### config.mk
export PLATFORM = ihp-sg13g2
export DESIGN_NAME = eif_neuron_scheduler_flat
export DESIGN_NICKNAME = d
export VERILOG_FILES = /design/src/rtl/eif_neuron_scheduler_if.sv /design/src/rtl/eif_neuron_scheduler.sv /design/src/flat_wrapper.sv
export SDC_FILE = /design/constraint.sdc
export NUM_CORES = 1
export LEC_CHECK = 0
export BUFFER_PORTS_ARGS = -buffer_cell sg13g2_buf_2
export CORE_MARGIN = 22
export CORE_UTILIZATION = 37
export CTS_CLUSTER_DIAMETER = 50
export CTS_CLUSTER_SIZE = 8
export DETAILED_ROUTE_END_ITERATION = 12
export PLACE_DENSITY = 0.67
export SYNTH_ARGS = -nofsm -noshare
export SYNTH_HDL_FRONTEND = slang
export SYNTH_SLANG_ARGS = --single-unit
### constraint.sdc
create_clock -name clk -period 2.34 [get_ports clk]
set_input_delay 0.468 -clock clk [delete_from_list [all_inputs] [get_ports clk]]
set_output_delay 0.468 -clock clk [all_outputs]
set_load 0.05 [all_outputs]
### src/rtl/eif_neuron_scheduler_if.sv
// Datapath request/response and spike-event handshake bundle for
// eif_neuron_scheduler. The master side is the scheduler; the slave side
// is the shared neuron update core together with the spike consumer.
interface eif_neuron_scheduler_if #(
    parameter int ID_W = 2,
    parameter int W    = 8
) ();
    logic            req_valid;
    logic [W-1:0]    req_state;
    logic [W-1:0]    req_current;
    logic            resp_valid;
    logic [W-1:0]    resp_state;
    logic            resp_spike;
    logic            spike_valid;
    logic [ID_W-1:0] spike_id;
    logic            spike_ready;

    modport master (
        output req_valid, req_state, req_current, spike_valid, spike_id,
        input  resp_valid, resp_state, resp_spike, spike_ready
    );

    modport slave (
        input  req_valid, req_state, req_current, spike_valid, spike_id,
        output resp_valid, resp_state, resp_spike, spike_ready
    );
endinterface

### src/rtl/eif_neuron_scheduler.sv
// Time-multiplexed sweep controller sharing one EIF update datapath among
// N_NEURONS virtual neurons. Owns the per-neuron membrane state and input
// current tables. Optional feature macro: EIF_SCHED_REFRACTORY_EN adds a
// per-neuron refractory counter that skips a neuron for REFRAC_TICKS sweeps
// after it spikes.
module eif_neuron_scheduler #(
    parameter int N_NEURONS    = 4,
    parameter int ID_W         = 2,
    parameter int W            = 8,
    parameter int U_REST       = 50,
    parameter int REFRAC_TICKS = 2
) (
    input  logic                           clk,
    input  logic                           rst,
    input  logic                           tick,
    input  logic                           cur_we,
    input  logic [ID_W-1:0]                cur_addr,
    input  logic [W-1:0]                   cur_data,
    eif_neuron_scheduler_if.master         bus,
    output logic                           busy,
    output logic                           done,
    output logic                           tick_overrun
);

    typedef enum logic [2:0] {
        S_IDLE,
        S_ISSUE,
        S_WAIT,
        S_WRITE,
        S_EMIT,
        S_DONE
    } state_t;

    state_t          st;
    logic [W-1:0]    state_mem [N_NEURONS];
    logic [W-1:0]    cur_mem   [N_NEURONS];
    logic [ID_W-1:0] idx;
    logic [ID_W-1:0] nidx;
    logic            last;
    logic [W-1:0]    resp_state_q;
    logic            resp_spike_q;
    logic            skip_cur;
    logic            issue_first;
    logic            issue_next;
    logic            advance;

    assign nidx = idx + ID_W'(1);
    assign last = (idx == ID_W'(N_NEURONS - 1));

`ifdef EIF_SCHED_REFRACTORY_EN
    localparam int RC_W = (REFRAC_TICKS > 1) ? $clog2(REFRAC_TICKS + 1) : 1;
    logic [RC_W-1:0] refr [N_NEURONS];

    assign skip_cur    = (refr[idx] != '0);
    assign issue_first = (refr[0] == '0);
    assign issue_next  = (refr[nidx] == '0);
`else
    logic unused_refrac;

    assign unused_refrac = ^REFRAC_TICKS;
    assign skip_cur      = 1'b0;
    assign issue_first   = 1'b1;
    assign issue_next    = 1'b1;
`endif

    // Step to the next neuron (or finish the sweep) this cycle.
    always_comb begin
        advance = 1'b0;
        case (st)
            S_ISSUE: advance = skip_cur;
            S_WRITE: advance = !resp_spike_q;
            S_EMIT:  advance = bus.spike_ready;
            default: advance = 1'b0;
        endcase
    end

    // Input current table; writable in any FSM state.
    always_ff @(posedge clk or posedge rst) begin
        if (rst) begin
            for (int unsigned i = 0; i < N_NEURONS; i++) begin
                cur_mem[i] <= '0;
            end
        end else if (cur_we) begin
            cur_mem[cur_addr] <= cur_data;
        end
    end

    // Sweep FSM with registered outputs and membrane state write-back.
    // The request registers are loaded on the edge that enters ISSUE, so a
    // current write landing during ISSUE only affects the next sweep.
    always_ff @(posedge clk or posedge rst) begin
        if (rst) begin
            st              <= S_IDLE;
            idx             <= '0;
            bus.req_valid   <= 1'b0;
            bus.req_state   <= '0;
            bus.req_current <= '0;
            bus.spike_valid <= 1'b0;
            bus.spike_id    <= '0;
            busy            <= 1'b0;
            done            <= 1'b0;
            tick_overrun    <= 1'b0;
            resp_state_q    <= '0;
            resp_spike_q    <= 1'b0;
            for (int unsigned i = 0; i < N_NEURONS; i++) begin
                state_mem[i] <= W'(U_REST);
`ifdef EIF_SCHED_REFRACTORY_EN
                refr[i] <= '0;
`endif
            end
        end else begin
            done <= 1'b0;
            if (tick && st != S_IDLE) begin
                tick_overrun <= 1'b1;
            end

            case (st)
                S_IDLE: begin
                    if (tick) begin
                        st              <= S_ISSUE;
                        idx             <= '0;
                        busy            <= 1'b1;
                        bus.req_valid   <= issue_first;
                        bus.req_state   <= state_mem[0];
                        bus.req_current <= cur_mem[0];
                    end
                end
                S_ISSUE: begin
                    bus.req_valid <= 1'b0;
                    if (!skip_cur) begin
                        st <= S_WAIT;
                    end
`ifdef EIF_SCHED_REFRACTORY_EN
                    else begin
                        refr[idx] <= refr[idx] - RC_W'(1);
                    end
`endif
                end
                S_WAIT: begin
                    if (bus.resp_valid) begin
                        resp_state_q <= bus.resp_state;
                        resp_spike_q <= bus.resp_spike;
                        st           <= S_WRITE;
                    end
                end
                S_WRITE: begin
                    state_mem[idx] <= resp_state_q;
                    if (resp_spike_q) begin
                        st              <= S_EMIT;
                        bus.spike_valid <= 1'b1;
                        bus.spike_id    <= idx;
`ifdef EIF_SCHED_REFRACTORY_EN
                        refr[idx] <= RC_W'(REFRAC_TICKS);
`endif
                    end
                end
                S_EMIT: begin
                    if (bus.spike_ready) begin
                        bus.spike_valid <= 1'b0;
                    end
                end
                S_DONE: begin
                    busy <= 1'b0;
                    st   <= S_IDLE;
                end
                default: st <= S_IDLE;
            endcase

            if (advance) begin
                if (last) begin
                    st   <= S_DONE;
                    done <= 1'b1;
                end else begin
                    idx             <= nidx;
                    st              <= S_ISSUE;
                    bus.req_valid   <= issue_next;
                    bus.req_state   <= state_mem[nidx];
                    bus.req_current <= cur_mem[nidx];
                end
            end
        end
    end

endmodule

### src/flat_wrapper.sv
// flat-port wrapper written by rule: the top's interface ports become plain ports
module eif_neuron_scheduler_flat 
#(
    parameter int N_NEURONS    = 4,
    parameter int ID_W         = 2,
    parameter int W            = 8,
    parameter int U_REST       = 50,
    parameter int REFRAC_TICKS = 2
)
  (clk, rst, tick, cur_we, cur_addr, cur_data, busy, done, tick_overrun, bus_req_valid, bus_req_state, bus_req_current, bus_spike_valid, bus_spike_id, bus_resp_valid, bus_resp_state, bus_resp_spike, bus_spike_ready);
  eif_neuron_scheduler_if #(.ID_W(ID_W), .W(W)) bus_i ();
  input  logic clk;
  input  logic rst;
  input  logic tick;
  input  logic cur_we;
  input  logic [ID_W-1:0] cur_addr;
  input  logic [W-1:0] cur_data;
  output logic busy;
  output logic done;
  output logic tick_overrun;
  output wire logic [$bits(bus_i.req_valid)-1:0] bus_req_valid;
  output wire logic [$bits(bus_i.req_state)-1:0] bus_req_state;
  output wire logic [$bits(bus_i.req_current)-1:0] bus_req_current;
  output wire logic [$bits(bus_i.spike_valid)-1:0] bus_spike_valid;
  output wire logic [$bits(bus_i.spike_id)-1:0] bus_spike_id;
  input wire logic [$bits(bus_i.resp_valid)-1:0] bus_resp_valid;
  input wire logic [$bits(bus_i.resp_state)-1:0] bus_resp_state;
  input wire logic [$bits(bus_i.resp_spike)-1:0] bus_resp_spike;
  input wire logic [$bits(bus_i.spike_ready)-1:0] bus_spike_ready;
  assign bus_req_valid = bus_i.req_valid;
  assign bus_req_state = bus_i.req_state;
  assign bus_req_current = bus_i.req_current;
  assign bus_spike_valid = bus_i.spike_valid;
  assign bus_spike_id = bus_i.spike_id;
  assign bus_i.resp_valid = bus_resp_valid;
  assign bus_i.resp_state = bus_resp_state;
  assign bus_i.resp_spike = bus_resp_spike;
  assign bus_i.spike_ready = bus_spike_ready;
  eif_neuron_scheduler #(.N_NEURONS(N_NEURONS), .ID_W(ID_W), .W(W), .U_REST(U_REST), .REFRAC_TICKS(REFRAC_TICKS)) u_core (.clk(clk), .rst(rst), .tick(tick), .cur_we(cur_we), .cur_addr(cur_addr), .cur_data(cur_data), .bus(bus_i), .busy(busy), .done(done), .tick_overrun(tick_overrun));
endmodule
==> metrics.cfg, run 1 <==
[setup_path]
path_cells = buf_1, nand3b_1, nor3_1, buf_1, mux2_1
critPathMaxStageDelay_ps = 350
worst_setup_path_end_kind = register
critPathSlowestCell = nor3_1
critPathArrivalTime_ps = 1720
worst_setup_path_start_kind = register
worst_ep_required_time_ps = 2520
path_class = reg2reg
crit_path_frequent_cell = buf_1
worstPathMaxFanout = 8

[timing]
drv_slew = 0
slew_headroom = 0.7724
clock_skew_ps = 5.543
setup_viol = 0
grt_setup_unrepaired = false
drv_fanout = 1
hold_viol_final = 0
setup-tns-final_ps = 0
min_period_ps = 1541
min_period_over_period = 0.6585
worst_pin_slew_ps = 570.7
fmax_mhz = 649.0
holdWs_ps = 286.2

[global_routing]
overflow = 0
grt_pass1_wl_mm = 21.90
grt_start_max_net_pins = 17
grt_pass1_vias = 3166
antenna_found_initial = 0
grt_use_total = 0.05329

[floorplanning]
die-area_sq_um = 37240
core_sq_um = 21940
pin_count = 48
start_util = 0.3744
chipWidth_microns = 193.0
die_h_microns = 193.0
tapCellCount = 0
rows = 39

[yosys]
seq_area_frac_synth = 0.6025
yosysTopAreaCellShare = 0.6025
yosys_register_bits = 101
yosysMostFrequentCell = dfrbpq_1
synth_comb_area_leader = multiplexers
synth_flop_cell = dfrbpq_1
syn_nets = 390
avgSynthCellArea_sq_um = 22.50
synthTopCellsByCount = dfrbpq_1, mux2_1, nand2_1, o21ai_1, a21oi_1
synthMuxAreaShare = 0.2077
synth_compound_area_frac = 0.06274
yosysTopAreaCell = dfrbpq_1
synth-simple-area-share = 0.08882
syn_area_sq_um = 8212
syn_inst = 365
synth.distinct_cells = 25
synthTopCellsByArea = dfrbpq_1, mux2_1, o21ai_1
synth_xor_area_frac = 0.001768
ys_warn_count = 1

[layout]
regArea_sq_um = 4948
final_layout_size_suffix_gt1_frac = 0.1507
diodes = 0
fillers = 1257
final_nets = 474
final_core_util = 0.4317
syn_to_final_growth_pct = 15.31
design_area_sq_um = 9469
multi_input_area_sq_um = 2965

[routing]
drc = 0
drt-total-wl_mm = 14.09
vias = 2873
drt_iter0_markers = 102
vias_per_cell = 6.273
ant_nets = 0
wl_per_cell_microns = 30.76
firstDrtPassIters = 6

[clocking]
clk_latency_ps = 300
cts_setup_buffers = 0
cts_hold_buf = 0
post_cts_resized = 0
clkTransAtPathRegs_ps = 30
cts.sinks = 101
cts_tree = built
clock_path_buffers = 2
root_buffer = buf_8
cts_made_buffers = 17
cts-htree-levels = 4

[power_and_ir_drop]
power.density_nw_per_um2 = 696.3
peakVddDrop_v = 0.005923
p_leak_nw = 849.2
power.total_w = 0.006594

[min_path]
hp-class = reg2reg

[placement]
place_hpwl_mm = 10.56
io_buffers = 47
place_area_sq_um = 8660
routabilityCongestion = 0.4915

[run_status]
status = finished with violations
violations = max-fanout violations

[job]
drv_cap = 0

==> logic make-up (layout without fill, tap and decap cells) <==
kind of cell / count (synthesis) / count (layout)
compound gates: 56 / 56
xor+xnor: 1 / 1
buf+inv: 28 / 121
flops: 101 / 101
mux: 94 / 94
simple gates: 85 / 85
==> layout make-up <==
type | count | share of cell area
Clock buffer | 17 | 0.07913
Clock inverter | 11 | 0.006323
Inverter | 8 | 0.004790
Multi-Input combinational cell | 236 | 0.3131
Sequential cell | 101 | 0.5225
Timing Repair Buffer | 85 | 0.07415
==> registers in the layout, indices dropped and copies added, names as in the netlist, 2 cells and up <==
signal,cells
u_core.cur_mem,32
u_core.state_mem,32
u_core.bus.req_current,8
u_core.bus.req_state,8
u_core.resp_state_q,8
u_core.st,3
u_core.bus.spike_id,2
u_core.idx,2
==> power breakdown <==
part / switching [W] / internal [W]
Sequential: 0.000258 / 0.00318
Clock: 0.000506 / 0.00104
Combinational: 0.000859 / 0.000757
==> placed cells by master (no fill, tap or decap) <==
master	instances
dfrbpq_1	101
mux2_1	94
buf_2	47
buf_1	38
nand2_1	29
o21ai_1	29
a21oi_1	24
inv_1	18
nor2b_1	17
buf_16	16
nor2_1	13
nand2b_1	9
nand3_1	6
nor3_2	3
a22oi_1	2
nand3b_1	2
or2_1	2
nor2b_2	1
nor3_1	1
nand4_1	1
inv_2	1
and2_1	1
xnor2_1	1
a21o_1	1
buf_8	1
==> per-layer routing <==
metal | wire [microns] | GRT usage
Metal4 | 94 | 0
Metal2 | 7730 | 0.1329
Metal3 | 6262 | 0.08568
Metal5 | 0 | 0
==> critical path, delay by kind of cell, from the launching register on <==
family / cells / cell delay, ps
buffers and inverters: 2 / 450
AND/OR/NAND/NOR: 2 / 540
multiplexers: 1 / 200
flip-flops: 1 / 230
==> per-stage QoR <==
stage,std cells,setup WS [ps]
final,458,799.1
after global routing,458,681.0
after CTS,458,793.0
after detailed placement,430,724.8
after global placement,430,756.2
after floorplan,365,780.9
==> path summary, 6_finish.rpt <==
path,startpoint,endpoint,slack [ps],cells past startpoint
max in group asynchronous,rst,u_core.st[2],1360,4
max reg2reg,u_core.st[0],u_core.state_mem[24],800,5
min reg2reg,u_core.tick_overrun,u_core.tick_overrun,290,1
max,u_core.st[0],u_core.state_mem[24],800,5
min in group asynchronous,rst,u_core.cur_mem[29],430,2
min,u_core.tick_overrun,u_core.tick_overrun,290,1
Note: power is estimated with default switching activity, not from simulation.
==> inputs of run 2 (changes only) <==
--- a/config.mk
+++ b/config.mk
@@ -11,7 +11,7 @@
 export CTS_CLUSTER_DIAMETER = 50
 export CTS_CLUSTER_SIZE = 8
 export DETAILED_ROUTE_END_ITERATION = 12
-export PLACE_DENSITY = 0.67
+export PLACE_DENSITY = 0.65
 export SYNTH_ARGS = -nofsm -noshare
 export SYNTH_HDL_FRONTEND = slang
 export SYNTH_SLANG_ARGS = --single-unit
==> constraint.sdc (replaced) <==
create_clock -name clk -period 1.6 [get_ports clk]
set_input_delay 0.32 -clock clk [delete_from_list [all_inputs] [get_ports clk]]
set_output_delay 0.32 -clock clk [all_outputs]
set_load 0.05 [all_outputs]
==> metrics.cfg, run 2 (synthesized netlist as in run 1, its figures left out) <==
[run_status]
status = finished with violations
violations = max-fanout violations

[clocking]
cts-htree-levels = 4  ; unchanged
cts_made_buffers = 17  ; unchanged
root_buffer = buf_8
cts_setup_buffers = 0  ; unchanged
clkTransAtPathRegs_ps = 30  ; about the same
post_cts_resized = 0  ; unchanged
clk_latency_ps = 290  ; about the same
cts_tree = built
cts.sinks = 101  ; unchanged
cts_hold_buf = 0  ; unchanged
clock_path_buffers = 2  ; unchanged

[floorplanning]
chipWidth_microns = 193.0  ; unchanged
core_sq_um = 21940  ; unchanged
tapCellCount = 0  ; unchanged
die_h_microns = 193.0  ; unchanged
rows = 39  ; unchanged
pin_count = 48  ; unchanged
die-area_sq_um = 37240  ; unchanged
start_util = 0.3744  ; unchanged

[routing]
wl_metal4_microns = 127  ; +35%
drc = 0  ; unchanged
wl_metal2_mm = 7.750  ; +0.26%
vias_per_cell = 6.298  ; +0.40%
firstDrtPassIters = 4  ; -2
drt-total-wl_mm = 14.18  ; +0.67%
wl_per_cell_microns = 30.17  ; -1.9%
wl_metal3_mm = 6.303  ; +0.65%
drt_iter0_markers = 126  ; +24%
vias = 2960  ; +3.0%
ant_nets = 0  ; unchanged

[power_and_ir_drop]
clkPwrFrac = 0.233  ; about the same
power.density_nw_per_um2 = 1010  ; +45%
p_seq_frac = 0.520  ; about the same
p_int_w = 0.007288  ; +47%
peakVddDrop_v = 0.009238  ; +56%
swShare = 0.2460  ; about the same
combPwrFrac = 0.247  ; +0.002
p_leak_nw = 835.6  ; -1.6%
p_switching_w = 0.002378  ; +46%

[setup_path]
worstPathMaxFanout = 8  ; unchanged
worst_r2r_endpoint = u_core.bus.req_current[0]
critPathMaxStageDelay_ps = 260  ; -90 ps
rrSetupSlack_ps = 310  ; -490 ps
ff2ff_path_depth = 6  ; +1
critPathLaunch = u_core.st[1]
critPathSlowestCell = nand2b_1
reg2reg_from = u_core.st[1]
path_buf_inv = 2  ; unchanged
worst_ep_required_time_ps = 1780  ; -740 ps
worst_setup_path_end_kind = register
worst_setup_path_start_kind = register
crit_family = simple AND/OR/NAND/NOR gates
critPathArrivalTime_ps = 1470  ; -250 ps
path_class = reg2reg
path_cells = buf_1, nor2b_1, a22oi_1, nand2b_1, buf_2, mux2_1

[global_routing]
grt_use_total = 0.05355  ; +0.0002666
overflow = 0  ; unchanged
antenna_found_initial = 0  ; unchanged
grt_pass1_vias = 3297  ; +4.1%
grt_pass1_wl_mm = 22.33  ; +2.0%
grt_start_max_net_pins = 17  ; unchanged

[placement]
place_hpwl_mm = 10.46  ; -0.95%
routabilityCongestion = 0.4925  ; +0.20%
dp_slack_ps = 279.8  ; -445.1 ps
io_buffers = 47  ; unchanged
dp.cells = 442  ; +2.8%

[layout]
final_nets = 486  ; +2.5%
multi_input_area_sq_um = 2965  ; unchanged
diodes = 0  ; unchanged
syn_to_final_growth_pct = 16.55
stdcell_count = 470  ; +2.6%
regArea_sq_um = 4948  ; unchanged
final_cell_mix = dfrbpq_1, mux2_1, buf_2
top_regs = u_core.cur_mem x32, u_core.state_mem x32
final_layout_size_suffix_gt1_frac = 0.1638  ; +0.01317
layout_commonest_cell = dfrbpq_1
final_core_util = 0.4363  ; +0.004632
fillers = 1290  ; +2.6%

[timing]
setup-tns-final_ps = 0  ; unchanged
min_period_ps = 1294  ; -247.0 ps
holdWs_ps = 205.2  ; -81.01 ps
worst_pin_slew_ps = 318.4  ; -252.3 ps
clock_skew_ps = 4.923  ; -0.6196 ps
hold_viol_final = 0  ; unchanged
fmax_mhz = 772.9  ; +19%
drv_fanout = 1  ; unchanged
drv_slew = 0  ; unchanged
setup_ws_ps = 306.1  ; -493.0 ps
slew_headroom = 0.8730  ; +0.1006
grt_setup_unrepaired = false
setup_viol = 0  ; unchanged
min_period_over_period = 0.8087  ; +0.1502

[min_path]
hold_depth = 3  ; +2
hp-class = in2reg
hold_end = u_core.resp_spike_q
min_from = bus_resp_spike

[job]
drv_cap = 0  ; unchanged

==> run 2: through the flow <==
stage / area, sq um / power, W
after CTS: 9571 / 0.009749
after global routing: 9571 / 0.01011
after global placement: 8762 / 0.007419
final: 9571 / 0.009667
after floorplan: 8214 / 0.006873
after detailed placement: 8762 / 0.007471
==> run 2: worst reg2reg max path, stage delays in order, from the launching register on <==
cell and delay [ps]:
dfrbpq_1 220, buf_1 120, nor2b_1 100, a22oi_1 90, nand2b_1 260, buf_2 230
mux2_1 160
==> run 2: routing by layer <==
metal	track usage	up-vias	share of wire
Metal5	0	-	0
Metal4	0	0	0.0090
Metal3	0.08540	35	0.44
Metal2	0.1345	1366	0.55
Metal1	-	1559	-
==> run 2: how the worst max path moves through the flow <==
stage / endpoint / slack, ps / cells after the start
6_report: u_core.bus.req_current[0] / 310 / 6
5_1_grt: u_core.state_mem[28] / 200 / 6
4_1_cts: u_core.resp_state_q[3] / 310 / 5
3_5_place_dp: u_core.bus.req_current[7] / 280 / 6
3_3_place_gp: u_core.bus.req_current[6] / 300 / 6
2_1_floorplan: u_core.bus.req_current[0] / 190 / 1
==> run 2: area by class of cell <==
class	instances	area share
multi-input combinational	236	0.3098
clock inverter	11	0.006256
clock buffer	17	0.07829
timing repair buffer	97	0.08398
inverter	8	0.004739
sequential	101	0.5170
==> run 2: power groups by stage <==
stage	clock network (W)	registers (W)	logic [W]
2_1_floorplan	0	0.00532	0.00156
3_3_place_gp	0	0.00505	0.00237
3_5_place_dp	0	0.00507	0.00240
4_1_cts	0.00229	0.00505	0.00241
5_1_grt	0.00238	0.00511	0.00261
6_report	0.00225	0.00503	0.00238
==> inputs of run 3 (changes only) <==
--- a/config.mk
+++ b/config.mk
@@ -11,7 +11,7 @@
 export CTS_CLUSTER_DIAMETER = 50
 export CTS_CLUSTER_SIZE = 8
 export DETAILED_ROUTE_END_ITERATION = 12
-export PLACE_DENSITY = 0.65
+export PLACE_DENSITY = 0.67
 export SYNTH_ARGS = -nofsm -noshare
 export SYNTH_HDL_FRONTEND = slang
 export SYNTH_SLANG_ARGS = --single-unit
==> constraint.sdc (replaced) <==
create_clock -name clk -period 1.05 [get_ports clk]
set_input_delay 0.21 -clock clk [delete_from_list [all_inputs] [get_ports clk]]
set_output_delay 0.21 -clock clk [all_outputs]
set_load 0.05 [all_outputs]
==> metrics.cfg, run 3 (synthesized netlist as in run 1, its figures left out) <==
[power_and_ir_drop]
power.density_nw_per_um2 = 1529  ; +51%
p_leak_nw = 826.2  ; -1.1%
peakVddDrop_v = 0.01487  ; +61%

[placement]
io_buffers = 47  ; unchanged
dp.cells = 452  ; +2.3%
routabilityCongestion = 0.4960  ; +0.71%
place_area_sq_um = 8972  ; +2.4%
place_hpwl_mm = 11.00  ; +5.1%

[setup_path]
critPathLaunch = u_core.st[1]
path_cells = nor2b_2, a22oi_1, nand2b_2, buf_4, mux2_1
worst_setup_path_end_kind = register
critPathArrivalTime_ps = 1190  ; -280 ps
path_class = reg2reg
worst_setup_path_start_kind = register
critPathMaxStageDelay_ps = 220  ; -40 ps
critPathSlowestCell = dfrbpq_2
worst_ep_required_time_ps = 1230  ; -550 ps
reg2reg_from = u_core.st[1]
worstPathMaxFanout = 8  ; unchanged

[job]
drv_cap = 0  ; unchanged

[timing]
drv_slew = 0  ; unchanged
grt_setup_unrepaired = true
fmax_mhz = 991.4  ; +28%
clock_skew_ps = 3.511  ; -1.413 ps
setup_viol = 0  ; unchanged
hold_viol_final = 0  ; unchanged
slew_headroom = 0.7959  ; -0.07710
worst_pin_slew_ps = 511.7  ; +193.3 ps
min_period_over_period = 0.9606  ; +0.1519
drv_fanout = 1  ; unchanged
min_period_ps = 1009  ; -285.2 ps

[clocking]
cts.sinks = 101  ; unchanged
root_buffer = buf_8
cts_made_buffers = 17  ; unchanged
clock_path_buffers = 2  ; unchanged
cts_tree = built
cts-htree-levels = 4  ; unchanged
clkTransAtPathRegs_ps = 30  ; about the same
clk_latency_ps = 300  ; about the same

[run_status]
violations = max-fanout violations
status = finished with violations

[routing]
wl_metal2_mm = 8.067  ; +4.1%
vias_per_cell = 6.243  ; -0.87%
highest_layer = Metal5
wl_metal3_mm = 6.316  ; +0.21%
drt-total-wl_mm = 14.52  ; +2.4%
firstDrtPassIters = 4  ; unchanged
drt_iter0_markers = 124  ; -1.6%
wl_per_cell_microns = 30.18  ; about the same
vias = 3003  ; +1.5%
drc = 0  ; unchanged
wl_metal4_microns = 112  ; -12%
ant_nets = 0  ; unchanged

[floorplanning]
chipWidth_microns = 193.0  ; unchanged
die_h_microns = 193.0  ; unchanged
die-area_sq_um = 37240  ; unchanged
tapCellCount = 0  ; unchanged
rows = 39  ; unchanged
start_util = 0.3744  ; unchanged
core_sq_um = 21940  ; unchanged
pin_count = 48  ; unchanged

[global_routing]
grt_pass1_vias = 3273  ; -0.73%
grt_start_max_net_pins = 17  ; unchanged
overflow = 0  ; unchanged
antenna_found_initial = 0  ; unchanged
grt_use_total = 0.05494  ; +0.001386
grt_pass1_wl_mm = 22.61  ; +1.2%

[min_path]
min_from = bus_resp_spike
hp-class = in2reg

[layout]
layout_commonest_cell = dfrbpq_1
top_regs = u_core.cur_mem x32, u_core.state_mem x32
diodes = 0  ; unchanged
syn_to_final_growth_pct = 19.55
final_nets = 497  ; +2.3%
stdcell_count = 481  ; +2.3%
final_cell_mix = dfrbpq_1, mux2_1, buf_2
final_layout_size_suffix_gt1_frac = 0.2100  ; +0.04615
design_area_sq_um = 9818  ; +2.6%

run 3: what timing repair did:
item | 4_1_cts | 5_1_grt
setup buffers | 1 | 0
gates resized for setup | 2 | 6
hold endpoints to repair | 0 | 0
hold buffers | 0 | 0
endpoints found under the setup margin | 16 | 29
run 3: layout make-up:
cell class,instances,area [sq um]
Clock buffer,17,749.3
Clock inverter,11,59.88
Fill cell,1269,12120
Inverter,8,48.99
Multi-Input combinational cell,236,2977
Sequential cell,101,4953
Timing Repair Buffer,108,1029
run 3: final timing paths:
check	slack (ps)	end	cells past startpoint
max	40	u_core.bus.req_current[5]	5
min	80	u_core.resp_spike_q	3
max reg2reg	40	u_core.bus.req_current[5]	5
min reg2reg	280	u_core.tick_overrun	1
max in group asynchronous	530	u_core.state_mem[16]	4
min in group asynchronous	230	u_core.cur_mem[21]	3
run 3: metal layers:
layer,global-route usage,vias to the layer above
Metal4,0,3
Metal5,0,-
Metal2,0.1404,1405
Metal3,0.08577,20
Metal1,-,1575
run 3: critical path: cells and delay by family, from the launching register on:
family | cells | cell delay [ps]
flip-flops | 1 | 220
AND/OR/NAND/NOR | 2 | 300
multiplexers | 1 | 140
AO/OA/AOI/OAI | 1 | 100
buffers and inverters | 1 | 130
run 3: power breakdown:
part | switching, W | internal [W] | total, W
Clock | 0.00116 | 0.00231 | 0.00347
Sequential | 0.000603 | 0.00709 | 0.00769
Combinational | 0.00196 | 0.00189 | 0.00385
Total | 0.00372 | 0.0113 | 0.0150
run 3: through the flow:
step	util	hold slack [ps]	setup slack, ps	setup TNS (ps)	total power, W
CTS	0.4467	65.28	7.406	0	0.01511
floorplan	-	262.7	-44.94	-404.3	0.01047
global route	0.4476	65.76	-13.22	-33.37	0.01567
finish	0.4476	78.01	41.33	0	0.01501
global placement	0.4090	272.4	0.3909	0	0.01149
detailed placement	0.4090	277.4	-62.37	-554.8	0.01159
